--- config.mk ---
export PLATFORM = ihp-sg13g2
export DESIGN_NAME = conv_window_ctrl_flat
export DESIGN_NICKNAME = d
export VERILOG_FILES = /design/src/rtl/conv_window_ctrl_if.sv /design/src/rtl/conv_window_ctrl.sv /design/src/flat_wrapper.sv
export SDC_FILE = /design/constraint.sdc
export NUM_CORES = 1
export LEC_CHECK = 0
export BUFFER_PORTS_ARGS = -buffer_cell sg13g2_buf_2
export CORE_ASPECT_RATIO = 1.1
export CORE_MARGIN = 30
export CORE_UTILIZATION = 30
export DETAILED_ROUTE_END_ITERATION = 8
export GPL_ROUTABILITY_DRIVEN = 0
export PLACE_DENSITY = 0.4
export SLEW_MARGIN = 20
export SYNTH_ARGS = -nofsm -noshare
export SYNTH_HDL_FRONTEND = slang
export SYNTH_SLANG_ARGS = --single-unit
--- constraint.sdc ---
create_clock -name clk -period 5.93 [get_ports clk]
set_input_delay 1.186 -clock clk [delete_from_list [all_inputs] [get_ports clk]]
set_output_delay 1.186 -clock clk [all_outputs]
set_load 0.005 [all_outputs]
--- src/rtl/conv_window_ctrl_if.sv ---
// conv_window_ctrl_if
// Groups the control, activation-stream handshake, line-buffer strobe and window-tag
// signals of conv_window_ctrl.
//   master : frame sequencer / input DMA side (drives start, cfg_*, in_valid)
//   slave  : conv_window_ctrl (drives status, line-buffer strobes, window tags)
interface conv_window_ctrl_if #(
    parameter int unsigned DIM_W = 16
);
    logic             start;
    logic [DIM_W-1:0] cfg_width;
    logic [DIM_W-1:0] cfg_height;
    logic [DIM_W-1:0] cfg_cgroups;
    logic             cfg_pad;
    logic             busy;
    logic             done;
    logic             cfg_error;
    logic             in_valid;
    logic             in_ready;
    logic             lb_data_valid;
    logic             lb_zero;
    logic [31:0]      lb_curr_width;
    logic             win_valid;
    logic [DIM_W-1:0] win_row;
    logic [DIM_W-1:0] win_col;
    logic [DIM_W-1:0] win_cg;
    logic             pad_top;
    logic             pad_bottom;
    logic             pad_left;
    logic             pad_right;

    modport master (
        output start, cfg_width, cfg_height, cfg_cgroups, cfg_pad, in_valid,
        input  busy, done, cfg_error, in_ready, lb_data_valid, lb_zero, lb_curr_width,
               win_valid, win_row, win_col, win_cg, pad_top, pad_bottom, pad_left, pad_right
    );

    modport slave (
        input  start, cfg_width, cfg_height, cfg_cgroups, cfg_pad, in_valid,
        output busy, done, cfg_error, in_ready, lb_data_valid, lb_zero, lb_curr_width,
               win_valid, win_row, win_col, win_cg, pad_top, pad_bottom, pad_left, pad_right
    );
endinterface

--- src/rtl/conv_window_ctrl.sv ---
// conv_window_ctrl
// Sequences the two line buffers forming a 3x3 convolution window. Accepts the 64-bit
// activation stream, injects the right zero column and bottom zero row for same padding,
// and tags each beat that completes a window with its output coordinates and border flags.
// Ports:
//   clk   : clock
//   rst_n : asynchronous active-low reset
//   bus   : conv_window_ctrl_if.slave (start/cfg_*, status, in_valid/in_ready,
//           lb_data_valid/lb_zero/lb_curr_width, win_*/pad_*)
module conv_window_ctrl #(
    parameter int unsigned MAX_WIDTH = 8192,
    parameter int unsigned DIM_W     = 16
) (
    input  logic              clk,
    input  logic              rst_n,
    conv_window_ctrl_if.slave bus
);
    localparam int unsigned LenW = 2 * DIM_W + 1;

    typedef enum logic [2:0] {StIdle, StLoad, StRow, StRpad, StBpad, StDone} state_e;

    state_e           r_state, w_state_d;
    logic [DIM_W-1:0] r_width, r_height, r_cgroups;
    logic             r_pad;
    logic [DIM_W-1:0] r_row, r_col, r_cg;
    logic [DIM_W-1:0] w_row_d, w_col_d, w_cg_d;
    logic             r_busy, r_done, r_cfg_error, r_in_ready;
    logic [31:0]      r_curr_width;
    logic             r_win_valid;
    logic [DIM_W-1:0] r_win_row, r_win_col, r_win_cg;
    logic             r_pad_top, r_pad_bottom, r_pad_left, r_pad_right;

    logic [DIM_W:0]   w_wext;
    logic [LenW-1:0]  w_ext_len;
    logic             w_cfg_bad;
    logic             w_beat;
    logic             w_cg_last, w_col_last_in, w_col_last_ext, w_row_last_in;
    logic [DIM_W:0]   w_row_sum, w_col_sum;
    logic             w_emit;
    logic [DIM_W-1:0] w_win_row, w_win_col;

    // Line length E = (W + pad) * CG, kept wide enough to detect overflow past MAX_WIDTH.
    assign w_wext    = {1'b0, r_width} + {{DIM_W{1'b0}}, r_pad};
    assign w_ext_len = LenW'(w_wext) * LenW'(r_cgroups);
    assign w_cfg_bad = (r_width == '0) || (r_height == '0) || (r_cgroups == '0) ||
                       (w_ext_len > LenW'(MAX_WIDTH)) ||
                       (!r_pad && ((r_width < DIM_W'(3)) || (r_height < DIM_W'(3))));

    assign w_cg_last      = (r_cg == r_cgroups - DIM_W'(1));
    assign w_col_last_in  = (r_col == r_width - DIM_W'(1));
    // Last column of the extended grid: the zero column W when padding, else W-1.
    assign w_col_last_ext = r_pad ? (r_col == r_width) : w_col_last_in;
    assign w_row_last_in  = (r_row == r_height - DIM_W'(1));

    assign w_beat = ((r_state == StRow) && bus.in_valid) ||
                    (r_state == StRpad) || (r_state == StBpad);

    // A beat completes a window once two rows/cols of history (one of them virtual
    // when padding) are in the buffers.
    assign w_row_sum = {1'b0, r_row} + {{DIM_W{1'b0}}, r_pad};
    assign w_col_sum = {1'b0, r_col} + {{DIM_W{1'b0}}, r_pad};
    assign w_emit    = w_beat && (w_row_sum >= (DIM_W + 1)'(2)) &&
                       (w_col_sum >= (DIM_W + 1)'(2));
    assign w_win_row = w_row_sum[DIM_W-1:0] - DIM_W'(2);
    assign w_win_col = w_col_sum[DIM_W-1:0] - DIM_W'(2);

    always_comb begin
        w_state_d = r_state;
        unique case (r_state)
            StIdle: if (bus.start) w_state_d = StLoad;
            StLoad: w_state_d = w_cfg_bad ? StDone : StRow;
            StRow: begin
                if (bus.in_valid && w_cg_last && w_col_last_in) begin
                    if (r_pad)              w_state_d = StRpad;
                    else if (w_row_last_in) w_state_d = StDone;
                end
            end
            StRpad: if (w_cg_last) w_state_d = w_row_last_in ? StBpad : StRow;
            StBpad: if (w_cg_last && w_col_last_ext) w_state_d = StDone;
            StDone: w_state_d = StIdle;
            default: w_state_d = StIdle;
        endcase
    end

    // Extended-grid counters: cg fastest, then col, then row.
    always_comb begin
        w_cg_d  = r_cg;
        w_col_d = r_col;
        w_row_d = r_row;
        if ((r_state == StLoad) || (r_state == StDone)) begin
            w_cg_d  = '0;
            w_col_d = '0;
            w_row_d = '0;
        end else if (w_beat) begin
            if (w_cg_last) begin
                w_cg_d = '0;
                if (w_col_last_ext) begin
                    w_col_d = '0;
                    w_row_d = r_row + DIM_W'(1);
                end else begin
                    w_col_d = r_col + DIM_W'(1);
                end
            end else begin
                w_cg_d = r_cg + DIM_W'(1);
            end
        end
    end

    always_ff @(posedge clk or negedge rst_n) begin
        if (!rst_n) begin
            r_state      <= StIdle;
            r_width      <= '0;
            r_height     <= '0;
            r_cgroups    <= '0;
            r_pad        <= 1'b0;
            r_row        <= '0;
            r_col        <= '0;
            r_cg         <= '0;
            r_busy       <= 1'b0;
            r_done       <= 1'b0;
            r_cfg_error  <= 1'b0;
            r_in_ready   <= 1'b0;
            r_curr_width <= '0;
            r_win_valid  <= 1'b0;
            r_win_row    <= '0;
            r_win_col    <= '0;
            r_win_cg     <= '0;
            r_pad_top    <= 1'b0;
            r_pad_bottom <= 1'b0;
            r_pad_left   <= 1'b0;
            r_pad_right  <= 1'b0;
        end else begin
            r_state    <= w_state_d;
            r_row      <= w_row_d;
            r_col      <= w_col_d;
            r_cg       <= w_cg_d;
            r_busy     <= (w_state_d != StIdle);
            r_done     <= (w_state_d == StDone);
            r_in_ready <= (w_state_d == StRow);
            if ((r_state == StIdle) && bus.start) begin
                r_width     <= bus.cfg_width;
                r_height    <= bus.cfg_height;
                r_cgroups   <= bus.cfg_cgroups;
                r_pad       <= bus.cfg_pad;
                r_cfg_error <= 1'b0;
            end
            if (r_state == StLoad) begin
                r_curr_width <= w_ext_len[31:0];
                if (w_cfg_bad) r_cfg_error <= 1'b1;
            end
            r_win_valid <= w_emit;
            if (w_emit) begin
                r_win_row    <= w_win_row;
                r_win_col    <= w_win_col;
                r_win_cg     <= r_cg;
                r_pad_top    <= r_pad && (w_win_row == '0);
                r_pad_bottom <= r_pad && (w_win_row == r_height - DIM_W'(1));
                r_pad_left   <= r_pad && (w_win_col == '0);
                r_pad_right  <= r_pad && (w_win_col == r_width - DIM_W'(1));
            end
        end
    end

    assign bus.busy          = r_busy;
    assign bus.done          = r_done;
    assign bus.cfg_error     = r_cfg_error;
    assign bus.in_ready      = r_in_ready;
    assign bus.lb_data_valid = w_beat;
    assign bus.lb_zero       = (r_state == StRpad) || (r_state == StBpad);
    assign bus.lb_curr_width = r_curr_width;
    assign bus.win_valid     = r_win_valid;
    assign bus.win_row       = r_win_row;
    assign bus.win_col       = r_win_col;
    assign bus.win_cg        = r_win_cg;
    assign bus.pad_top       = r_pad_top;
    assign bus.pad_bottom    = r_pad_bottom;
    assign bus.pad_left      = r_pad_left;
    assign bus.pad_right     = r_pad_right;
endmodule
--- src/flat_wrapper.sv ---
// flat-port wrapper written by rule: the top's interface ports become plain ports
module conv_window_ctrl_flat 
#(
    parameter int unsigned MAX_WIDTH = 8192,
    parameter int unsigned DIM_W     = 16
)
  (clk, rst_n, bus_start, bus_cfg_width, bus_cfg_height, bus_cfg_cgroups, bus_cfg_pad, bus_in_valid, bus_busy, bus_done, bus_cfg_error, bus_in_ready, bus_lb_data_valid, bus_lb_zero, bus_lb_curr_width, bus_win_valid, bus_win_row, bus_win_col, bus_win_cg, bus_pad_top, bus_pad_bottom, bus_pad_left, bus_pad_right);
  conv_window_ctrl_if #(.DIM_W(DIM_W)) bus_i ();
  input  logic clk;
  input  logic rst_n;
  input wire logic [$bits(bus_i.start)-1:0] bus_start;
  input wire logic [$bits(bus_i.cfg_width)-1:0] bus_cfg_width;
  input wire logic [$bits(bus_i.cfg_height)-1:0] bus_cfg_height;
  input wire logic [$bits(bus_i.cfg_cgroups)-1:0] bus_cfg_cgroups;
  input wire logic [$bits(bus_i.cfg_pad)-1:0] bus_cfg_pad;
  input wire logic [$bits(bus_i.in_valid)-1:0] bus_in_valid;
  output wire logic [$bits(bus_i.busy)-1:0] bus_busy;
  output wire logic [$bits(bus_i.done)-1:0] bus_done;
  output wire logic [$bits(bus_i.cfg_error)-1:0] bus_cfg_error;
  output wire logic [$bits(bus_i.in_ready)-1:0] bus_in_ready;
  output wire logic [$bits(bus_i.lb_data_valid)-1:0] bus_lb_data_valid;
  output wire logic [$bits(bus_i.lb_zero)-1:0] bus_lb_zero;
  output wire logic [$bits(bus_i.lb_curr_width)-1:0] bus_lb_curr_width;
  output wire logic [$bits(bus_i.win_valid)-1:0] bus_win_valid;
  output wire logic [$bits(bus_i.win_row)-1:0] bus_win_row;
  output wire logic [$bits(bus_i.win_col)-1:0] bus_win_col;
  output wire logic [$bits(bus_i.win_cg)-1:0] bus_win_cg;
  output wire logic [$bits(bus_i.pad_top)-1:0] bus_pad_top;
  output wire logic [$bits(bus_i.pad_bottom)-1:0] bus_pad_bottom;
  output wire logic [$bits(bus_i.pad_left)-1:0] bus_pad_left;
  output wire logic [$bits(bus_i.pad_right)-1:0] bus_pad_right;
  assign bus_i.start = bus_start;
  assign bus_i.cfg_width = bus_cfg_width;
  assign bus_i.cfg_height = bus_cfg_height;
  assign bus_i.cfg_cgroups = bus_cfg_cgroups;
  assign bus_i.cfg_pad = bus_cfg_pad;
  assign bus_i.in_valid = bus_in_valid;
  assign bus_busy = bus_i.busy;
  assign bus_done = bus_i.done;
  assign bus_cfg_error = bus_i.cfg_error;
  assign bus_in_ready = bus_i.in_ready;
  assign bus_lb_data_valid = bus_i.lb_data_valid;
  assign bus_lb_zero = bus_i.lb_zero;
  assign bus_lb_curr_width = bus_i.lb_curr_width;
  assign bus_win_valid = bus_i.win_valid;
  assign bus_win_row = bus_i.win_row;
  assign bus_win_col = bus_i.win_col;
  assign bus_win_cg = bus_i.win_cg;
  assign bus_pad_top = bus_i.pad_top;
  assign bus_pad_bottom = bus_i.pad_bottom;
  assign bus_pad_left = bus_i.pad_left;
  assign bus_pad_right = bus_i.pad_right;
  conv_window_ctrl #(.MAX_WIDTH(MAX_WIDTH), .DIM_W(DIM_W)) u_core (.clk(clk), .rst_n(rst_n), .bus(bus_i));
endmodule
==> impl_results.md, run 1 <==
* Routed vias at 33200
* I/O pin count at about 140
* Reg2Reg Launch Point: u_core.r_width[1]
* Crit path capture type: flip-flop
* Largest net degree at the start of global routing at 17
* CP Data Arrival Time at around 5.7 ns
* Max FFs per register at 32
* Post-Route WL at 177000 um
* DR WL Metal4 at roughly 11000 um
* Die Width at between 400 and 500 um
* # port buffers at around 140
* Crit path largest cell delay at approximately 0.33 ns
* Final Critical Period at approximately 5.5 ns
* Top sig layer: Metal5
* DRT Metal2 WL at 86300 um
* Worst Reg-to-Reg Cells at 32
* Outcome: complete, but fails checks
* Type of the worst setup path: flip-flop to flip-flop
* Area delta synth->final at 3.18%
* Hold depth at 2
* DR DRC count at 0
* CP Max Fanout at 8
* Share of the synthesized area in the top cell type at around 17%
* Flops & latches, synth at about 190
* Starting DRT DRC Count at approximately 2400
* Max Cap Viol at 0
* Yosys Warn Count at 1
* Relative slew slack at about 74%
* Max Slew Vio Count at 0
* Vias in the first global route at 31800
* # Taps at 0
* Antenna violations before repair at 4
* Violated checks: max-fanout violations
* Final #Nets at 4815
* WL/cell at roughly 37 um
* Die area at around 240000 sq um
* Std-Cell Rows at about 120
* Ys flop type: dfrbpq_1
* Clock buffer depth at 3
* R2R setup slack at 0.39 ns
* GRT Overall Usage at 9.37%
* FMAX at 180 MHz
* CTS Sinks at ~190
* Final Cycle Share at 93.5%
* ANT nets after route at 0
* Post-Syn Instances at 4656
* DIE HEIGHT at a little over 500 um
* Sequential area share after synthesis at 17.0%
* Via density at between 6 and 7
* Number of diodes at 0
* Post-DP HPWL at between 100000 and 150000 um
* Worst endpoint required time at ~6 ns
* Bufs and invs on worst path at 6
* Net Count, Synth at roughly 4700
* Final Hold Viols at 0
* Fraction of layout cells with a size suffix above 1 at slightly above 7%
* Synth top area cells: dfrbpq_1 17%, xnor2_1 8.1%, o21ai_1 7.9%, nand2_1 7.0%, buf_1 6.1%
* Post-synth top area cell: dfrbpq_1
* Clk Latency, worst-skew pair at about 0.33 ns
* Setup Viol. Count Final at 0
* Core box area at 181000 sq um
* Post-synth cell types at 40
* CP startpoint kind: flip-flop
* Worst-margin pin slew at ~0.65 ns
* FF-to-FF End: u_core.bus.in_ready
* Synth Cell Area at between 50000 and 60000 sq um
* Filler cells at around 13000
* DR pass1 iterations at 5
* Reg clk slew, reported paths at roughly 0.02 ns
* Count leader, synth: nand2_1
* Final WS setup at ~0.39 ns
* HP Start: u_core.bus.lb_curr_width[20]
* Clock root buffer: buf_16
* CP delay by family, top: simple AND/OR/NAND/NOR gates
* Starting density of the core at between 30% and 40%
* Total CTS buffers at about 50
* Setup slack after placement at ~0.10 ns
* Fin util at between 30% and 40%
* Total congestion overflow at 0
* Hold/Removal Path Class: flip-flop to flip-flop
* CTS tree: built
* Synth cell count leaders: 526 x nand2_1, 474 x o21ai_1, 455 x buf_1, 310 x nor2_1, 304 x xnor2_1
* Skew final at a little under 0.03 ns
* Metal3 routed WL at 79500 um
* Max-fanout violation count at 1
* Mean Syn Cell Area at 11.7 sq um
* First-pass GRT wire length at approximately 250000 um
* Hold worst-path end: u_core.bus.lb_curr_width[20]
* Slowest CP cell: or4_2
* Htree depth at 5
[tightest hold or removal path: cells and delay by family (launching register included)]
family / cells / cell delay, ns
and+or+nand+nor: 1 / 0.04
DFF: 1 / 0.17
AOI/OAI and AO/OA: 1 / 0.04
[cell families after synthesis]
logic type,Yosys count,share of synthesized area [%]
AO/OA/AOI/OAI,1143,21.5
buffers and inverters,795,13.0
XOR/XNOR,434,11.6
multiplexers,160,5.36
AND/OR/NAND/NOR,1935,31.7
flip-flops,189,17.0
[cell usage in the layout, fill, tap and decap left out, drive strengths merged, types with 77 or more instances in the layout]
cell,synthesis,routed
a21o,135,135
nand4,109,109
inv,98,101
and2,143,143
a22oi,132,132
buf,697,801
xor2,130,130
mux2,159,159
nor2,315,315
nand3,211,211
dfrbpq,189,189
nand2b,91,91
a221oi,99,99
nor2b,77,77
o21ai,474,474
a21oi,303,303
xnor2,304,304
nor3,143,143
nand2,533,533
[stage by stage]
| step | TNS, ns | std cells | cell area [sq um] | hold WS, ns |
|---|---|---|---|---|
| 2_1_floorplan | 0 | 4656 | 54500 | 0.270 |
| 3_3_place_gp | 0 | 4597 | 53000 | 0.273 |
| 3_5_place_dp | 0 | 4597 | 53000 | 0.275 |
| 4_1_cts | 0 | 4649 | 55200 | 0.217 |
| 5_1_grt | -0.0565 | 4763 | 56200 | 0.296 |
| 6_report | 0 | 4763 | 56200 | 0.279 |
[worst max path at each step]
stage / end / from / depth (start not counted)
5_1_grt: u_core.bus.in_ready / u_core.r_pad / 34
3_3_place_gp: u_core.bus.in_ready / u_core.r_width[1] / 31
3_5_place_dp: u_core.bus.in_ready / u_core.r_pad / 28
2_1_floorplan: u_core.bus.in_ready / u_core.r_width[2] / 34
6_report: u_core.bus.in_ready / u_core.r_width[1] / 32
4_1_cts: u_core.bus.in_ready / u_core.r_pad / 28
[routing by layer]
layer | up-vias | global-route usage [%]
Metal5 | - | 0
Metal4 | 23 | 0.465
Metal3 | 1218 | 15.5
Metal2 | 15700 | 22.1
Metal1 | 16300 | -
[cell type report]
cell class | instances | area [sq um] | area share [%]
multi-input combinational | 3672 | 38200 | 68.0
clock buffer | 49 | 2220 | 3.95
inverter | 98 | 541 | 0.962
clock inverter | 3 | 16.3 | 0.0290
sequential | 189 | 9260 | 16.5
timing repair buffer | 752 | 5950 | 10.6
[repair_timing]
action,CTS,global route
hold buffers,0,0
setup buffers,0,114
gates resized for setup,0,20
setup endpoints to repair,0,6
Power of run 1 is not shown: default switching activity piles up to over one toggle a cycle in this logic, so the estimate is an artifact.
==> inputs of run 2 (changes only) <==
PLACE_DENSITY = unset   (was 0.4)
PLACE_DENSITY_LB_ADDON = 0.2   (was unset)
==> run 2 against run 1 <==
Effect of this change: the run still ends with max-fanout violations unresolved; sequential share of layout area rose by 0.24 points; wire length fell by 6.2%; critical path depth fell by 1; global-route usage fell by 0.58 points; clock-buffer cell count did not move; flip-flop and latch count did not move; core utilization fell by 0.45 points; setup slack got worse by 0.030 ns; clock skew rose by 0.012 ns.
==> impl_results.md, run 2 (synthesis gave the netlist of run 1 again) <==
* Max FFs per register at 32
* Outcome: complete, but fails checks
* GRT Overall Usage at 8.80%
* Starting DRT DRC Count at around 2500
* Largest net degree at the start of global routing at 17
* Setup Viol. Count Final at 0
* Crit path capture type: flip-flop
* Violated checks: max-fanout violations
* Starting density of the core at 30.1%
* FF-to-FF End: u_core.bus.in_ready
* Final Critical Period at roughly 5.6 ns
* # port buffers at 143
* Post-Route WL at around 170000 um
* Type of the worst setup path: flip-flop to flip-flop
* Die Width at 466 um
* Worst Reg-to-Reg Cells at 31
* Reg clk slew, reported paths at around 0.03 ns
* Post-CTS Hold Fix Bufs at 0
* Total CTS buffers at just under 50
* CP Data Arrival Time at approximately 5.8 ns
* Vias in the first global route at roughly 32000
* Routed vias at about 33000
* Reg2Reg Launch Point: u_core.r_width[4]
* Final Hold Viols at 0
* I/O pin count at 144
* Worst-margin pin slew at between 0.6 and 0.7 ns
* CTS tree: built
* Area delta synth->final at 1.68%
* Max Slew Vio Count at 0
* Die area at around 240000 sq um
* FMAX at around 180 MHz
* CP startpoint kind: flip-flop
* Slowest CP cell: or4_1
* Reg area at slightly above 9000 sq um
* Hold worst-path end: u_core.bus.lb_curr_width[19]
* Worst endpoint required time at between 6 and 7 ns
* Commonest non-fill, non-tap cell in the layout: nand2_1
* Filler cells at ~13000
* Multi-input logic area at between 30000 and 40000 sq um
* DR pass1 iterations at 6
* Commonest non-fill, non-tap cells in the layout: 525 x nand2_1, 474 x o21ai_1, 471 x buf_1
* Max-fanout violation count at 1
* Clk Latency, worst-skew pair at roughly 0.33 ns
* Final Cycle Share at between 90 and 100%
* Crit path largest cell delay at around 0.29 ns
* CP Max Fanout at 8
* Clock root buffer: buf_16
* Final non-filler cell total at ~4700
* # Taps at 0
* Skew final at 0.0413 ns
* Max Cap Viol at 0
* Via density at between 7 and 8
* Number of diodes at 0
* Hold/Removal Path Class: flip-flop to flip-flop
* Final #Nets at 4722
* Post-DP HPWL at ~140000 um
* Relative slew slack at approximately 73%
* R2R setup slack at around 0.36 ns
* DR DRC count at 0
* First-pass GRT wire length at between 200000 and 250000 um
* Core box area at between 150000 and 200000 sq um
* Dpl cells at roughly 4600
* Antenna violations before repair at 0
* Std-Cell Rows at ~120
* Clock buffer depth at 3
* Hold depth at 2
* DIE HEIGHT at 507 um
* HP Start: u_core.bus.lb_curr_width[19]
* Fraction of layout cells with a size suffix above 1 at under 10%
* WL/cell at ~36 um
* CTS Sinks at roughly 190
* Total congestion overflow at 0
* ANT nets after route at 0
* Htree depth at 5
==> run 2: how the worst max path moves through the flow <==
stage | startpoint | end | slack (ns)
floorplan | u_core.r_width[2] | u_core.bus.in_ready | 1.45
global placement | u_core.r_width[4] | u_core.bus.in_ready | 0.11
detailed placement | u_core.r_width[3] | u_core.bus.in_ready | 0.1
CTS | u_core.r_width[4] | u_core.bus.in_ready | 0.04
global route | u_core.r_width[4] | u_core.bus.in_ready | -0.02
finish | u_core.r_width[4] | u_core.bus.in_ready | 0.36
==> run 2: metal layers <==
layer   global-route usage (%)  share of wire [%]  routed length [um]
Metal2                    20.5                 47               78600
Metal3                    14.7                 46               75800
Metal4                   0.500                6.6               11000
Metal5                  0.0287               0.28                 461
==> run 2: timing repair <==
item	4_1_cts	5_1_grt
hold endpoints to repair	0	0
setup buffers	0	47
resized for setup	0	9
setup endpoints to repair	0	6
==> run 2: cell type report <==
type                       count  share of cell area, %
clock buffer                  49                   4.01
clock inverter                 3                 0.0295
inverter                      98                  0.976
multi-input combinational   3672                   69.0
sequential                   189                   16.7
timing repair buffer         659                   9.29
==> run 2: through the flow <==
step	setup WS (ns)	setup TNS [ns]	area [sq um]	util (%)	hold WS (ns)
3_5_place_dp	0.0953	0	52800	29.1	0.275
4_1_cts	0.0390	0	55000	30.4	0.243
3_3_place_gp	0.112	0	52800	29.1	0.271
5_1_grt	-0.0202	-0.0202	55400	30.6	0.293
2_1_floorplan	1.45	0	54500	-	0.270
6_report	0.356	0	55400	30.6	0.277
==> run 2: worst max-delay path, delay by kind of cell (launching register included) <==
| kind | cells | cell delay [ns] |
|---|---|---|
| multiplexers | 2 | 0.34 |
| AND/OR/NAND/NOR | 9 | 1.54 |
| flip-flops | 1 | 0.24 |
| AO/OA/AOI/OAI | 7 | 1.01 |
| buffers and inverters | 6 | 1.10 |
| XOR/XNOR | 7 | 1.25 |
Power of run 2 is left out for the same reason.
==> inputs of run 3 (changes only) <==
CORE_ASPECT_RATIO = 1.25   (was 1.1)
==> run 3 against run 2 <==
Effect of this change: critical endpoint unchanged; worst hold slack improved by 0.00050 ns; sequential share of layout area fell by 0.099 points; wire length rose by 2.1%; flip-flop and latch count did not move; the flow still finishes with violations (max-fanout violations); highest routed layer unchanged; maximum frequency rose by 1.1%; first-iteration DRC count rose by 3.4%; core utilization rose by 0.15 points.
==> impl_results.md, run 3 (synthesis gave the netlist of run 1 again) <==
* Core box area at 181000 sq um
* Worst-margin pin slew at 0.543 ns
* I/O pin count at 144
* Starting density of the core at between 30 and 40%
* CTS Sinks at 189
* Die Width at 441 um
* Max Slew Vio Count at 0
* Total congestion overflow at 0
* # Taps at 0
* CTS tree: built
* Filler cells at 12700
* Antenna violations before repair at 1
* CP Data Arrival Time at 5.74 ns
* Number of diodes at 0
* Worst Reg-to-Reg Cells at 29
* ANT nets after route at 0
* Outcome: complete, but fails checks
* Final Critical Period at about 5.5 ns
* Hold depth at 2
* Vias in the first global route at about 32000
* Crit path capture type: flip-flop
* Relative slew slack at about four fifths
* Worst endpoint required time at 6.15 ns
* Slowest CP cell: xnor2_1
* Commonest non-fill, non-tap cells in the layout: 524 x nand2_1, 495 x buf_1, 474 x o21ai_1
* Htree depth at 5
* Max-fanout violation count at 1
* Final WS setup at 0.417 ns
* Clk Latency, worst-skew pair at between 0.3 and 0.4 ns
* Reg clk slew, reported paths at 0.03 ns
* Largest net degree at the start of global routing at 17
* Post-Route WL at 169000 um
* Routed vias at roughly 33000
* Die area at roughly 240000 sq um
* CP Max Fanout at 7
* Area delta synth->final at 2.28%
* WL/cell at 36.0 um
* DIE HEIGHT at 537 um
* Final Cycle Share at between 90% and 100%
* Via density at 7.08
* Setup Viol. Count Final at 0
* Type of the worst setup path: flip-flop to flip-flop
* GRT Overall Usage at between 8 and 9%
* Violated checks: max-fanout violations
* Clock buffer depth at 3
* Clock root buffer: buf_16
* Final #Nets at approximately 4800
* Post-CTS Hold Fix Bufs at 0
* Commonest non-fill, non-tap cell in the layout: nand2_1
* Skew final at around 0.037 ns
* DR pass1 iterations at 5
* Setup slack after placement at roughly 0.054 ns
* Fraction of layout cells with a size suffix above 1 at around 6.6%
* CP startpoint kind: flip-flop
* Total CTS buffers at a little under 50
* Dpl cells at roughly 4600
* Max Cap Viol at 0
* # port buffers at 143
* Starting DRT DRC Count at about 2600
* First-pass GRT wire length at between 200000 and 250000 um
* Crit path largest cell delay at 0.29 ns
* Hold/Removal Path Class: flip-flop to flip-flop
* DR DRC count at 0
* Final non-filler cell total at about 4700
* FMAX at about 180 MHz
* Max FFs per register at 32
* Final Hold Viols at 0
* Std-Cell Rows at 126
* Post-DP HPWL at 142000 um
## run 3: cell types whose count changed in the layout (fill, tap and decap cells not counted), sizes merged
cell / previous run / this run
buf: 708 / 744
## run 3: critical path: cells and delay by family (launching register included)
| kind | cells | cell delay, ns |
|---|---|---|
| simple gates | 12 | 1.89 |
| compound gates | 7 | 1.25 |
| xor+xnor | 4 | 0.88 |
| buf+inv | 3 | 0.55 |
| mux | 3 | 0.54 |
| flops | 1 | 0.27 |
## run 3: final timing paths
check | slack [ns] | from | end
max | 0.42 | u_core.r_width[4] | u_core.bus.in_ready
min reg2reg | 0.28 | u_core.bus.lb_curr_width[16] | u_core.bus.lb_curr_width[16]
min in group asynchronous | 1.10 | rst_n | u_core.bus.win_cg[13]
max in group asynchronous | 3.64 | rst_n | u_core.bus.lb_curr_width[5]
max reg2reg | 0.42 | u_core.r_width[4] | u_core.bus.in_ready
min | 0.28 | u_core.bus.lb_curr_width[16] | u_core.bus.lb_curr_width[16]
## run 3: area by class of cell
class	instances	area (sq um)	share of cell area, %
Clock buffer	49	2220	3.99
Clock inverter	3	16.3	0.0293
Inverter	98	543	0.973
Multi-Input combinational cell	3672	38200	68.6
Sequential cell	189	9260	16.6
Timing Repair Buffer	695	5490	9.84
## run 3: metal layers
layer	wire length, um	vias up	global-route usage (%)
Metal5	253	-	0.0156
Metal4	15100	36	1.20
Metal3	72500	1441	13.9
Metal2	81600	15700	21.7
Metal1	-	16100	-
## run 3: timing repair
action | CTS | global route
setup endpoints to repair | 0 | 6
setup buffers | 0 | 47
gates resized for setup | 0 | 12
## run 3: stage by stage
step / TNS [ns] / hold slack [ns] / instance area [sq um] / util, %
3_3_place_gp: 0 / 0.272 / 53100 / 29.3
4_1_cts: 0 / 0.283 / 55300 / 30.5
5_1_grt: -0.0156 / 0.295 / 55700 / 30.7
6_report: 0 / 0.278 / 55700 / 30.7
2_1_floorplan: 0 / 0.270 / 54500 / -
3_5_place_dp: 0 / 0.275 / 53100 / 29.3
Power of run 3 is left out for the same reason.
